<file path="config.mk">
export PLATFORM = asap7
export DESIGN_NAME = mult32_sequencer
export DESIGN_NICKNAME = d
export VERILOG_FILES = /design/src/rtl/mult32_sequencer.sv
export SDC_FILE = /design/constraint.sdc
export NUM_CORES = 1
export LEC_CHECK = 0
export ABC_CLOCK_PERIOD_IN_PS = 3290
export BUFFER_PORTS_ARGS = -buffer_cell BUFx4_ASAP7_75t_R
export CORE_AREA = 1 1 41.2 41.4
export CORNER = WC
export DETAILED_ROUTE_END_ITERATION = 6
export DIE_AREA = 0 0 42.2 42.4
export SYNTH_ARGS = -nofsm -noshare
export SYNTH_HDL_FRONTEND = slang
export SYNTH_SLANG_ARGS = --single-unit
</file>
<file path="constraint.sdc">
# times in ps, capacitances in fF
create_clock -name clk -period 3290 [get_ports clk]
set_input_delay 658 -clock clk [delete_from_list [all_inputs] [get_ports clk]]
set_output_delay 658 -clock clk [all_outputs]
set_load 5 [all_outputs]
</file>
<file path="src/rtl/mult32_sequencer.sv">
// mult32_sequencer: 32x32 -> 64-bit MULT/MULTU sequencer built around one
// shared unsigned 16x16 multiplier. Four partial products are accumulated
// over four cycles, then sign-corrected and written into the HI/LO
// registers owned by this block. Fixed 5-cycle latency from accepted start
// to the done pulse.
// Optional feature: define MULT_ACCUM_EN to enable MADD/MADDU-style
// accumulation into {hi,lo} when accum is latched high.

// Unsigned W x W -> 2W combinational multiplier shared by the sequencer.
module multiplier_16x16 #(
    parameter int unsigned W = 16
) (
    input  logic [W-1:0]   a,
    input  logic [W-1:0]   b,
    output logic [2*W-1:0] p
);
    // Plain unsigned product; operands zero-extended by the result width.
    always_comb begin
        p = a * b;
    end
endmodule

module mult32_sequencer #(
    parameter int unsigned DATA_W = 32,
    parameter int unsigned HALF_W = 16
) (
    input  logic              clk,
    input  logic              rst,
    input  logic              start,
    input  logic              is_signed,
    input  logic              accum,
    input  logic [DATA_W-1:0] a,
    input  logic [DATA_W-1:0] b,
    output logic              busy,
    output logic              done,
    output logic [DATA_W-1:0] hi,
    output logic [DATA_W-1:0] lo
);
    localparam int unsigned PROD_W = 2 * DATA_W;

    typedef enum logic [1:0] {
        IDLE = 2'd0,
        MUL  = 2'd1,
        FIN  = 2'd2
    } state_t;

    state_t              state_q, state_d;
    logic [1:0]          step_q, step_d;
    logic [DATA_W-1:0]   a_mag_q, a_mag_d;
    logic [DATA_W-1:0]   b_mag_q, b_mag_d;
    logic                neg_q, neg_d;
    logic [PROD_W-1:0]   acc_q, acc_d;
    logic [DATA_W-1:0]   hi_q, hi_d;
    logic [DATA_W-1:0]   lo_q, lo_d;
    logic                busy_q, busy_d;
    logic                done_q, done_d;
`ifdef MULT_ACCUM_EN
    logic                accum_q, accum_d;
`else
    // accum has no effect in this build; kept only for port compatibility.
    logic                unused_accum;
    assign unused_accum = accum;
`endif

    logic [HALF_W-1:0]   mul_a, mul_b;
    logic [DATA_W-1:0]   mul_p;
    logic [PROD_W-1:0]   pp_shifted;
    logic [PROD_W-1:0]   fin_r;
    logic [PROD_W-1:0]   fin_val;
    logic [DATA_W-1:0]   a_mag_in, b_mag_in;

    // Step-driven operand muxes: step[1] picks the A half, step[0] the B half,
    // giving AL*BL, AL*BH, AH*BL, AH*BH for steps 0..3.
    always_comb begin
        mul_a = step_q[1] ? a_mag_q[DATA_W-1:HALF_W] : a_mag_q[HALF_W-1:0];
        mul_b = step_q[0] ? b_mag_q[DATA_W-1:HALF_W] : b_mag_q[HALF_W-1:0];
    end

    multiplier_16x16 #(
        .W (HALF_W)
    ) u_mul (
        .a (mul_a),
        .b (mul_b),
        .p (mul_p)
    );

    // Align the current partial product to its weight in the 64-bit sum.
    always_comb begin
        case (step_q)
            2'd0:    pp_shifted = {{DATA_W{1'b0}}, mul_p};
            2'd3:    pp_shifted = {mul_p, {DATA_W{1'b0}}};
            default: pp_shifted = {{HALF_W{1'b0}}, mul_p, {HALF_W{1'b0}}};
        endcase
    end

    // Operand magnitudes; -0x80000000 wraps to 0x80000000, which is the
    // correct magnitude when read as unsigned.
    always_comb begin
        a_mag_in = (is_signed && a[DATA_W-1]) ? ('0 - a) : a;
        b_mag_in = (is_signed && b[DATA_W-1]) ? ('0 - b) : b;
    end

    // Sign correction of the magnitude product and optional accumulation.
    always_comb begin
        fin_r = neg_q ? ('0 - acc_q) : acc_q;
`ifdef MULT_ACCUM_EN
        fin_val = accum_q ? ({hi_q, lo_q} + fin_r) : fin_r;
`else
        fin_val = fin_r;
`endif
    end

    // Next-state logic for the IDLE -> MUL(x4) -> FIN sequence.
    always_comb begin
        state_d = state_q;
        step_d  = step_q;
        a_mag_d = a_mag_q;
        b_mag_d = b_mag_q;
        neg_d   = neg_q;
        acc_d   = acc_q;
        hi_d    = hi_q;
        lo_d    = lo_q;
        busy_d  = busy_q;
        done_d  = 1'b0;
`ifdef MULT_ACCUM_EN
        accum_d = accum_q;
`endif
        case (state_q)
            IDLE: begin
                if (start) begin
                    a_mag_d = a_mag_in;
                    b_mag_d = b_mag_in;
                    neg_d   = is_signed & (a[DATA_W-1] ^ b[DATA_W-1]);
`ifdef MULT_ACCUM_EN
                    accum_d = accum;
`endif
                    acc_d   = '0;
                    step_d  = 2'd0;
                    busy_d  = 1'b1;
                    state_d = MUL;
                end
            end
            MUL: begin
                acc_d  = acc_q + pp_shifted;
                step_d = step_q + 2'd1;
                if (step_q == 2'd3) begin
                    state_d = FIN;
                end
            end
            FIN: begin
                {hi_d, lo_d} = fin_val;
                done_d  = 1'b1;
                busy_d  = 1'b0;
                step_d  = 2'd0;
                state_d = IDLE;
            end
            default: begin
                state_d = IDLE;
                busy_d  = 1'b0;
                step_d  = 2'd0;
            end
        endcase
    end

    // State and registered outputs; reset aborts any operation in flight.
    always_ff @(posedge clk) begin
        if (rst) begin
            state_q <= IDLE;
            step_q  <= '0;
            a_mag_q <= '0;
            b_mag_q <= '0;
            neg_q   <= 1'b0;
            acc_q   <= '0;
            hi_q    <= '0;
            lo_q    <= '0;
            busy_q  <= 1'b0;
            done_q  <= 1'b0;
`ifdef MULT_ACCUM_EN
            accum_q <= 1'b0;
`endif
        end else begin
            state_q <= state_d;
            step_q  <= step_d;
            a_mag_q <= a_mag_d;
            b_mag_q <= b_mag_d;
            neg_q   <= neg_d;
            acc_q   <= acc_d;
            hi_q    <= hi_d;
            lo_q    <= lo_d;
            busy_q  <= busy_d;
            done_q  <= done_d;
`ifdef MULT_ACCUM_EN
            accum_q <= accum_d;
`endif
        end
    end

    assign busy = busy_q;
    assign done = done_q;
    assign hi   = hi_q;
    assign lo   = lo_q;

endmodule

</file>
==> results of run 1 <==
==> report_power, final <==
group | internal, mW | leakage [nW] | switching (mW) | total (mW)
Combinational | 0.176 | 4700 | 0.221 | 0.401
Sequential | 0.0647 | 526 | 0.00806 | 0.0732
Clock | 0.0363 | 169 | 0.0269 | 0.0634
Total | 0.277 | 5400 | 0.256 | 0.538
==> final cells by class <==
type / instances / share of cell area [%]
Tap cell: 373 / 2.63
Clock inverter: 10 / 0.586
Timing Repair Buffer: 190 / 4.36
Inverter: 451 / 4.80
Sequential cell: 199 / 14.1
Clock buffer: 22 / 1.60
Multi-Input combinational cell: 2509 / 71.9
==> worst max-delay path: cells and delay by family, from the launching register on <==
kind	cells	cell delay, ps
adders and majority gates	8	733
AOI/OAI and AO/OA	13	598
buffers and inverters	6	372
and+or+nand+nor	5	262
xor gates and xnor gates	3	184
DFF	1	131
==> synthesized netlist by cell type (8+ instances only) <==
cell type / instances
AO21x1: 222
AO211x2: 8
AND3x1: 117
OA211x2: 172
AND2x2: 152
BUFx2: 361
NOR2x1: 266
OA31x2: 23
NAND3x1: 15
OR3x1: 110
OR4x1: 41
AOI211x1: 14
NAND2x1: 183
OAI22x1: 19
OR5x1: 12
AO221x1: 14
MAJx2: 58
XNOR2x2: 232
AND5x1: 16
INVx1: 450
OAI21x1: 69
FAx1: 198
AO32x1: 33
DFFHQNx1: 199
AOI21x1: 45
AND4x1: 49
OA22x2: 9
OR2x2: 141
AOI221x1: 8
NOR3x1: 13
OA21x2: 128
AO31x2: 11
XOR2x2: 106
==> per-layer routing <==
metal	share of wire [%]	GRT usage [%]
M5	0.72	0.602
M7	0	0
M2	43	15.8
M4	8.9	1.60
M3	47	12.0
M6	0	0
==> cell families (layout without fill, tap and decap cells) <==
kind of cell	count (synthesis)	in the layout	synth area share, %
buffers and inverters	818	673	11.6
AND/OR/NAND/NOR	1115	1115	25.3
flip-flops	199	199	14.4
XOR/XNOR	341	341	13.6
adder cells (fa/ha/maj)	256	256	12.0
AO/OA/AOI/OAI	797	797	23.1
==> path summary, 6_finish.rpt <==
| kind | cells past startpoint | slack (ps) | endpoint | from |
|---|---|---|---|---|
| worst max-delay path | 35 | 969 | acc_q[62] | step_q[1] |
| worst min-delay path | 1 | 78 | acc_q[63] | acc_q[63] |
| worst max register to register | 35 | 969 | acc_q[62] | step_q[1] |
| worst min register to register | 1 | 78 | acc_q[63] | acc_q[63] |
==> state kept, by name, indices dropped and copies added, names as in the netlist <==
signal and count:
a_mag_q 32, acc_q 64, b_mag_q 32, busy 1, done 1, hi 32
lo 32, neg_q 1, state_q 2, step_q 2
==> summary.md, run 1 <==
| Metric | Value |
|---|---|
| Post-synth top area share | 14.4% |
| H-Tree Depth | 4 |
| Global-route wire length before repair | 14.3 mm |
| Die area | about 1800 sq um |
| Total CTS buffers | 17 |
| Setup WS post-layout | roughly 970 ps |
| Most frequent cells in the layout | 447 x INVx1, 266 x NOR2x1, 232 x XNOR2x2, 221 x AO21x1, 198 x FAx1 |
| Post-DP HPWL | 7.44 mm |
| TritonCTS clock tree | built |
| Share of layout cells above drive strength 1 | 37.8% |
| Setup Viol. Count Final | 0 |
| Max capacitance violation total | 0 |
| # diodes | 0 |
| Setup TNS | 0 ps |
| Seq. cell area | 58.1 sq um |
| Post-Synthesis Cells | 3526 |
| Area contributors post-synth | DFFHQNx1 14%, FAx1 10%, XNOR2x2 9.3%, BUFx2 6.5%, NOR2x1 5.8% |
| Cell Area, Placed | around 400 sq um |
| CTS resizes | 0 |
| Synthesis-to-finish area growth | 2.77% |
| Synth area leader | DFFHQNx1 |
| Seq/Total Area, Yosys | 14.4% |
| Pwr dens | 1300 nW/um^2 |
| Status | finished clean |
| Crit Path Class | flip-flop to flip-flop |
| Synth warn | 1 |
| Final WL | between 9 and 10 mm |
| Setup Fix Bufs, Post-CTS | 0 |
| Worst Tran Pin Value | 315 ps |
| Syn Area/Cell | 0.114 sq um |
| Slowest stage delay, CP | 149 ps |
| Avg WL per Cell | 2.49 microns |
| Placed cells | about 3.7k |
| Via-per-instance ratio | about 7.7 |
| Crit share post-route | a little over two thirds |
| Final worst path period need | 2321 ps |
| Final net count | 3635 |
| Crit-path most repeated cell | FAx1 |
| Maximum clock path buffer count | 2 |
| Pre-CTS setup slack | 983 ps |
| Critical Path AT | 2428 ps |
| I/O pin total | 135 |
| Post-route DRC | 0 |
| Post-layout util | 25.6% |
| Drt first-iter violations | 637 |
| DIE WIDTH | 42.2 microns |
| DR WL M3 | 4.41 mm |
| Pins Over Slew Limit | 0 |
| Post-synth design cell area | approximately 400 sq um |
| Commonest non-fill, non-tap cell in the layout | INVx1 |
| Hold_buf cts | 0 |
| Core Footprint | 1610 sq um |
| WL M2 | 4.02 mm |
| Crit path max fanout | 25 |
| Crit. End Element | flip-flop |
| Peak Freq | 431 MHz |
| Final instance area | 413 sq um |
| Crit path max-delay cell type | FAx1 |
| Final hold violation count | 0 |
| Yosys reg bits | about 200 |
| Row Count | 149 |
| Worst-Skew Late Latency | 132 ps |
| Ys flop type | DFFHQNx1 |
| Pre-Repair DR Iteration Count | 4 |
| Final ANT Viol Nets | 0 |
| Min Hold Slack | 77.5 ps |
| Initial Utilization | approximately a quarter |
| Leakage | 5400 nW |
| Die H | 42.4 microns |
| Vias in the first global route | between 20k and 30k |
| Power, Total | 0.538 mW |
| FILL cells | slightly above 7k |
| Unique cell type count in the Yosys netlist | 43 |
| TritonCTS sink count | 199 |
| Crit start category | flip-flop |
| HP Class | flip-flop to flip-flop |
| GP Congestion | ~0.59 |
| Multi-input gate area | 297 sq um |
| Slew HR | 1.43% |
| Via count | 29.0k |
| Peak supply drop | 844 uV |
| Root Driver | BUFx8 |
| RSZ-0062 raised after global routing | false |
| IO Port Bufs | 133 |
| Layout Cells excl Fill | roughly 3.8k |
| Largest net degree at the start of global routing | 90 |
| GRT Util Overall | 6.18% |
| Global route overflow | 0 |
| Data required time of the worst path | 3397 ps |
| M4 WL post-DR | 831 microns |
| Clock-pin slew on the worst setup and hold paths | 25 ps |
| Final clock skew | 18.8 ps |
| Net Count, Synth | 3793 |
| FFs w/ async S/R, synth | 0% |
Power figures use the tool's default switching activity.
==> run 2: changes to the inputs <==
--- a/config.mk
+++ b/config.mk
@@ -5,7 +5,7 @@
 export SDC_FILE = /design/constraint.sdc
 export NUM_CORES = 1
 export LEC_CHECK = 0
-export ABC_CLOCK_PERIOD_IN_PS = 3290
+export ABC_CLOCK_PERIOD_IN_PS = 2180
 export BUFFER_PORTS_ARGS = -buffer_cell BUFx4_ASAP7_75t_R
 export CORE_AREA = 1 1 41.2 41.4
 export CORNER = WC
==> constraint.sdc (replaced) <==
# times in ps, capacitances in fF
create_clock -name clk -period 2180 [get_ports clk]
set_input_delay 436 -clock clk [delete_from_list [all_inputs] [get_ports clk]]
set_output_delay 436 -clock clk [all_outputs]
set_load 5 [all_outputs]
==> summary.md, run 2 (synthesis gave the netlist of run 1 again) <==
| Metric | Value |
|---|---|
| Status | finished clean (unchanged) |
| Top layer in use | M5 (unchanged) |
| Sw Share | 47.9% (was 47.5%) |
| HP Class | flip-flop to flip-flop (unchanged) |
| Avg WL per Cell | 2.44 microns (was 2.49 microns) |
| Pre-Repair DR Iteration Count | 4 (unchanged) |
| Clock Power Share | 10.9% (was 11.8%) |
| H-Tree Depth | 4 (unchanged) |
| Drt first-iter violations | 595 (was 637) |
| Peak Freq | 475 MHz (was 431 MHz) |
| Slew HR | 11.3% (was 1.43%) |
| Data required time of the worst path | 2284 ps (was 3397 ps) |
| Synthesis-to-finish area growth | 3.22% (was 2.77%) |
| Share of layout cells above drive strength 1 | 38.2% (was 37.8%) |
| M4 WL post-DR | 822 microns (was 831 microns) |
| Global route overflow | 0 (unchanged) |
| RSZ-0062 raised after global routing | false (unchanged) |
| Initial Utilization | 24.9% (unchanged) |
| Crit share post-route | 96.5% (was 70.5%) |
| CTS resizes | 0 (unchanged) |
| Largest net degree at the start of global routing | 101 (was 90) |
| Crit start category | flip-flop (unchanged) |
| Total CTS buffers | 17 (unchanged) |
| Worst Tran Pin Value | 284 ps (was 315 ps) |
| Critical Path AT | 2209 ps (was 2428 ps) |
| IO Port Bufs | 133 (unchanged) |
| # diodes | 0 (unchanged) |
| Setup TNS | 0 ps (unchanged) |
| Worst-Skew Late Latency | 133 ps (was 132 ps) |
| Most frequent cells in the layout | 447 x INVx1, 266 x NOR2x1, 232 x XNOR2x2, 221 x AO21x1, 198 x FAx1 (unchanged) |
| WL M2 | 4.00 mm (was 4.02 mm) |
| Final net count | 3659 (was 3635) |
| Post-route DRC | 0 (unchanged) |
| Final hold violation count | 0 (unchanged) |
| Largest reg by FF count | acc_q (unchanged) |
| Crit path max-delay cell type | FAx1 (unchanged) |
| Sw power | 0.388 mW (was 0.256 mW) |
| Root Driver | BUFx8 (unchanged) |
| Setup Viol. Count Final | 0 (unchanged) |
| Global-route wire length before repair | 14.2 mm (was 14.3 mm) |
| Combinational share of power | 75.5% (was 74.6%) |
| Via count | 29.1k (was 29.0k) |
| Crit path max fanout | 17 (was 25) |
| Final ANT Viol Nets | 0 (unchanged) |
| Max reg flops | 64 (unchanged) |
| Die H | 42.4 microns (unchanged) |
| Die area | 1790 sq um (unchanged) |
| Post-DP HPWL | 7.52 mm (was 7.44 mm) |
| Commonest non-fill, non-tap cell in the layout | INVx1 (unchanged) |
| Clock-pin slew on the worst setup and hold paths | 25 ps (about the same) |
| GP Congestion | 0.587 (was 0.588) |
| Leakage | 5420 nW (was 5400 nW) |
| Slowest stage delay, CP | 170 ps (was 149 ps) |
| TritonCTS sink count | 199 (unchanged) |
| DIE WIDTH | 42.2 microns (unchanged) |
| Maximum clock path buffer count | 2 (unchanged) |
| Sequential fraction of design power | 13.6% (about the same) |
| Peak supply drop | 1130 uV (was 844 uV) |
| Final clock skew | 20.1 ps (was 18.8 ps) |
| Pwr dens | 1950 nW/um^2 (was 1300 nW/um^2) |
| Core Footprint | 1610 sq um (unchanged) |
| Row Count | 149 (unchanged) |
| Final worst path period need | 2105 ps (was 2321 ps) |
| Final instance area | 415 sq um (was 413 sq um) |
| Pins Over Slew Limit | 0 (unchanged) |
| TritonCTS clock tree | built (unchanged) |
| DR WL M3 | 4.32 mm (was 4.41 mm) |
| GRT Util Overall | 6.13% (was 6.18%) |
| Max capacitance violation total | 0 (unchanged) |
| I/O pin total | 135 (unchanged) |
| Post-layout util | 25.7% (was 25.6%) |
| Via-per-instance ratio | 7.71 (was 7.72) |
| Int Pwr | 0.417 mW (was 0.277 mW) |
| Crit. End Element | flip-flop (unchanged) |
| Cell Area, Placed | 405 sq um (was 404 sq um) |
| Crit-path most repeated cell | FAx1 (unchanged) |
| Vias in the first global route | 26.2k (was 26.0k) |
| Final WL | 9.23 mm (was 9.34 mm) |
| Crit Path Class | flip-flop to flip-flop (unchanged) |
## run 2: changes by cell type in the layout (fill, tap and decap cells not counted), sizes merged
cell	delta
INV	+2
CKINVDC	+2
BUF	+20
## run 2: layer usage
layer / global-route usage [%] / vias up
M7: 0 / -
M4: 1.44 / 102
M6: 0 / 0
M3: 11.7 / 1533
M2: 15.9 / 16600
M1: - / 10900
M5: 0.766 / 0
## run 2: area by class of cell
type,instances,area [sq um]
sequential,199,58.1
clock buffer,18,5.51
fill,7168,1200
tap,373,10.9
multi-input combinational,2509,297
timing repair buffer,214,20.1
inverter,451,19.8
clock inverter,14,3.22
## run 2: repair_timing
item / 4_1_cts / 5_1_grt
setup buffers: 0 / 8
setup endpoints to repair: 0 / 8
hold buffers: 0 / 0
## run 2: power by group through the flow
stage	clock network (mW)	logic (mW)	registers, mW
after floorplan	0	0.538	0.106
after global placement	0	0.600	0.113
after detailed placement	0	0.603	0.113
after CTS	0.0905	0.604	0.110
after global routing	0.0931	0.638	0.111
final	0.0887	0.612	0.110
## run 2: worst paths after layout
path | slack (ps) | start | cells after the start | end
min | 77 | acc_q[63] | 1 | acc_q[63]
max reg2reg | 75 | step_q[1] | 33 | acc_q[52]
max | 75 | step_q[1] | 33 | acc_q[52]
min reg2reg | 77 | acc_q[63] | 1 | acc_q[63]
## run 2: worst max-delay path, delay by kind of cell (launching register included)
| kind | cells | cell delay [ps] |
|---|---|---|
| AO/OA/AOI/OAI | 12 | 643 |
| XOR/XNOR | 3 | 203 |
| adder cells (fa/ha/maj) | 5 | 456 |
| buffers and inverters | 6 | 314 |
| flip-flops | 1 | 97 |
| AND/OR/NAND/NOR | 7 | 349 |
## run 2: metrics by stage
| stage | setup WS [ps] | std cells | power [mW] | hold slack (ps) |
|---|---|---|---|---|
| after floorplan | 167 | 3526 | 0.644 | 74.1 |
| after global placement | 59.0 | 3738 | 0.713 | 75.7 |
| after detailed placement | 49.5 | 3738 | 0.716 | 77.8 |
| after CTS | 45.7 | 3770 | 0.804 | 77.6 |
| after global routing | 1.41 | 3778 | 0.842 | 80.0 |
| final | 75.2 | 3778 | 0.811 | 77.2 |
==> run 3: changes to the inputs <==
--- a/config.mk
+++ b/config.mk
@@ -7,10 +7,10 @@
 export LEC_CHECK = 0
 export ABC_CLOCK_PERIOD_IN_PS = 2180
 export BUFFER_PORTS_ARGS = -buffer_cell BUFx4_ASAP7_75t_R
-export CORE_AREA = 1 1 41.2 41.4
+export CORE_AREA = 1 1 37.8 45.3
 export CORNER = WC
 export DETAILED_ROUTE_END_ITERATION = 6
-export DIE_AREA = 0 0 42.2 42.4
+export DIE_AREA = 0 0 38.8 46.3
 export SYNTH_ARGS = -nofsm -noshare
 export SYNTH_HDL_FRONTEND = slang
 export SYNTH_SLANG_ARGS = --single-unit
==> summary.md, run 3 (synthesis gave the netlist of run 1 again) <==
| Metric | Value |
|---|---|
| Status | finished clean (unchanged) |
| Setup TNS | 0 ps (unchanged) |
| Pwr dens | 2000 nW/um^2 (was 1950 nW/um^2) |
| Root Driver | BUFx16f (was BUFx8) |
| RSZ-0062 raised after global routing | false (unchanged) |
| Final ANT Viol Nets | 0 (unchanged) |
| Critical path origin | step_q[1] (unchanged) |
| Initial Utilization | 24.8% (was 24.9%) |
| Layout Cells excl Fill | 3820 (was 3778) |
| Final WL | 9.44 mm (was 9.23 mm) |
| M4 WL post-DR | 697 microns (was 822 microns) |
| Final instance area | 418 sq um (was 415 sq um) |
| Crit Path Class | flip-flop to flip-flop (unchanged) |
| Die H | 46.3 microns (was 42.4 microns) |
| GRT Util Overall | 6.23% (was 6.13%) |
| Total CTS buffers | 17 (unchanged) |
| Final hold violation count | 0 (unchanged) |
| Max capacitance violation total | 0 (unchanged) |
| Slew HR | 14.4% (was 11.3%) |
| Crit path max-delay cell type | FAx1 (unchanged) |
| Core Footprint | 1620 sq um (was 1610 sq um) |
| Pre-Repair DR Iteration Count | 4 (unchanged) |
| Reg-to-reg startpoint | step_q[1] (unchanged) |
| Share of layout cells above drive strength 1 | 38.4% (was 38.2%) |
| H-Tree Depth | 4 (unchanged) |
| Data required time of the worst path | 2261 ps (was 2284 ps) |
| Commonest non-fill, non-tap cell in the layout | INVx1 (unchanged) |
| DIE WIDTH | 38.8 microns (was 42.2 microns) |
| GP Congestion | 0.602 (was 0.587) |
| TritonCTS clock tree | built (unchanged) |
| Cell Area, Placed | 407 sq um (was 405 sq um) |
| Sequential fraction of design power | 13.2% (was 13.6%) |
| Crit start category | flip-flop (unchanged) |
| Clock-pin slew on the worst setup and hold paths | 21 ps (was 25 ps) |
| TritonCTS sink count | 199 (unchanged) |
| Slowest stage delay, CP | 205 ps (was 170 ps) |
| Via count | 29.0k (was 29.1k) |
| Row Count | 163 (was 149) |
| Setup Viol. Count Final | 0 (unchanged) |
| Leakage | 5480 nW (was 5420 nW) |
| Synthesis-to-finish area growth | 4.02% (was 3.22%) |
| Sw Share | 46.1% (was 47.9%) |
| Worst r2r path cells | 32 (was 33) |
| Sw power | 0.386 mW (was 0.388 mW) |
| Avg WL per Cell | 2.47 microns (was 2.44 microns) |
| Placed cells | 3782 (was 3738) |
| Post-route DRC | 0 (unchanged) |
| Worst Tran Pin Value | 274 ps (was 284 ps) |
| Largest net degree at the start of global routing | 74 (was 101) |
| I/O pin total | 135 (unchanged) |
| Pins Over Slew Limit | 0 (unchanged) |
| Top layer in use | M5 (unchanged) |
| Drt first-iter violations | 773 (was 595) |
| Final worst path period need | 2113 ps (was 2105 ps) |
| Reg-to-Reg End | acc_q[52] (unchanged) |
| Hold_buf cts | 0 (unchanged) |
| Crit share post-route | 96.9% (was 96.5%) |
| Setup Fix Bufs, Post-CTS | 0 (unchanged) |
| Die area | 1800 sq um (was 1790 sq um) |
| Combinational share of power | 73.3% (was 75.5%) |
| Via-per-instance ratio | 7.59 (was 7.71) |
| Largest reg by FF count | acc_q (unchanged) |
| Worst-Skew Late Latency | 112 ps (was 133 ps) |
| WL M2 | 3.69 mm (was 4.00 mm) |
| Global-route wire length before repair | 14.5 mm (was 14.2 mm) |
| Crit path max fanout | 17 (unchanged) |
| Maximum clock path buffer count | 2 (unchanged) |
| Most frequent cells in the layout | 447 x INVx1, 266 x NOR2x1, 232 x XNOR2x2, 221 x AO21x1, 198 x FAx1 (unchanged) |
| Post-DP HPWL | 7.75 mm (was 7.52 mm) |
| DR WL M3 | 4.92 mm (was 4.32 mm) |
| Max reg flops | 64 (unchanged) |
| Worst R2R Setup Slack | 67 ps (was 75 ps) |
| Critical Path AT | 2193 ps (was 2209 ps) |
| IO Port Bufs | 133 (unchanged) |
| Int Pwr | 0.445 mW (was 0.417 mW) |
| CP Capture Point | acc_q[52] (unchanged) |
| Clock Power Share | 13.5% (was 10.9%) |
| # diodes | 0 (unchanged) |
| Peak supply drop | 1250 uV (was 1130 uV) |
| Crit-path most repeated cell | FAx1 (unchanged) |
| HP Class | flip-flop to flip-flop (unchanged) |
| Global route overflow | 0 (unchanged) |
| Vias in the first global route | 26.6k (was 26.2k) |
| Crit. End Element | flip-flop (unchanged) |
| Peak Freq | 473 MHz (was 475 MHz) |
| CTS resizes | 0 (unchanged) |
| Final clock skew | 22.1 ps (was 20.1 ps) |
| Final net count | 3668 (was 3659) |
## run 3: critical path: cells and delay by family, from the launching register on
kind / cells / cell delay [ps]
fa+ha+maj: 5 / 505
flops: 1 / 104
simple gates: 7 / 366
xor+xnor: 3 / 207
buf+inv: 5 / 234
compound gates: 12 / 646
## run 3: layout make-up
class | count | area [sq um]
Timing Repair Buffer | 223 | 20.5
Inverter | 451 | 19.8
Clock buffer | 23 | 8.94
Multi-Input combinational cell | 2509 | 297
Sequential cell | 199 | 58.1
Clock inverter | 7 | 1.62
Tap cell | 408 | 11.9
Fill cell | 7168 | 1200
## run 3: per-stage QoR
stage | util, % | worst slack (ps) | hold slack (ps) | total power [mW]
floorplan | - | 167 | 74.1 | 0.644
global placement | 25.1 | 64.2 | 75.8 | 0.713
detailed placement | 25.1 | 44.5 | 76.5 | 0.717
CTS | 25.8 | 20.6 | 76.9 | 0.829
global route | 25.8 | 0.940 | 78.9 | 0.867
finish | 25.8 | 67.2 | 76.2 | 0.837
## run 3: power groups by stage
stage | Combinational [mW] | Sequential (mW) | Clock [mW]
3_3_place_gp | 0.599 | 0.113 | 0
3_5_place_dp | 0.603 | 0.114 | 0
2_1_floorplan | 0.538 | 0.106 | 0
5_1_grt | 0.638 | 0.112 | 0.118
4_1_cts | 0.604 | 0.111 | 0.115
6_report | 0.613 | 0.111 | 0.113
## run 3: worst min-delay path by stage
stage	end	depth (start not counted)	from	slack, ps
final	acc_q[63]	1	acc_q[63]	76
after global routing	acc_q[63]	1	acc_q[63]	79
after CTS	acc_q[63]	1	acc_q[63]	77
after detailed placement	acc_q[63]	1	acc_q[63]	77
after global placement	acc_q[63]	1	acc_q[63]	76
after floorplan	acc_q[63]	1	acc_q[63]	74
## run 3: metal layers
layer / global-route usage (%) / vias up
M4: 1.18 / 126
M1: - / 10900
M5: 0.977 / 0
M6: 0 / 0
M7: 0 / -
M2: 14.5 / 16500
M3: 13.4 / 1435
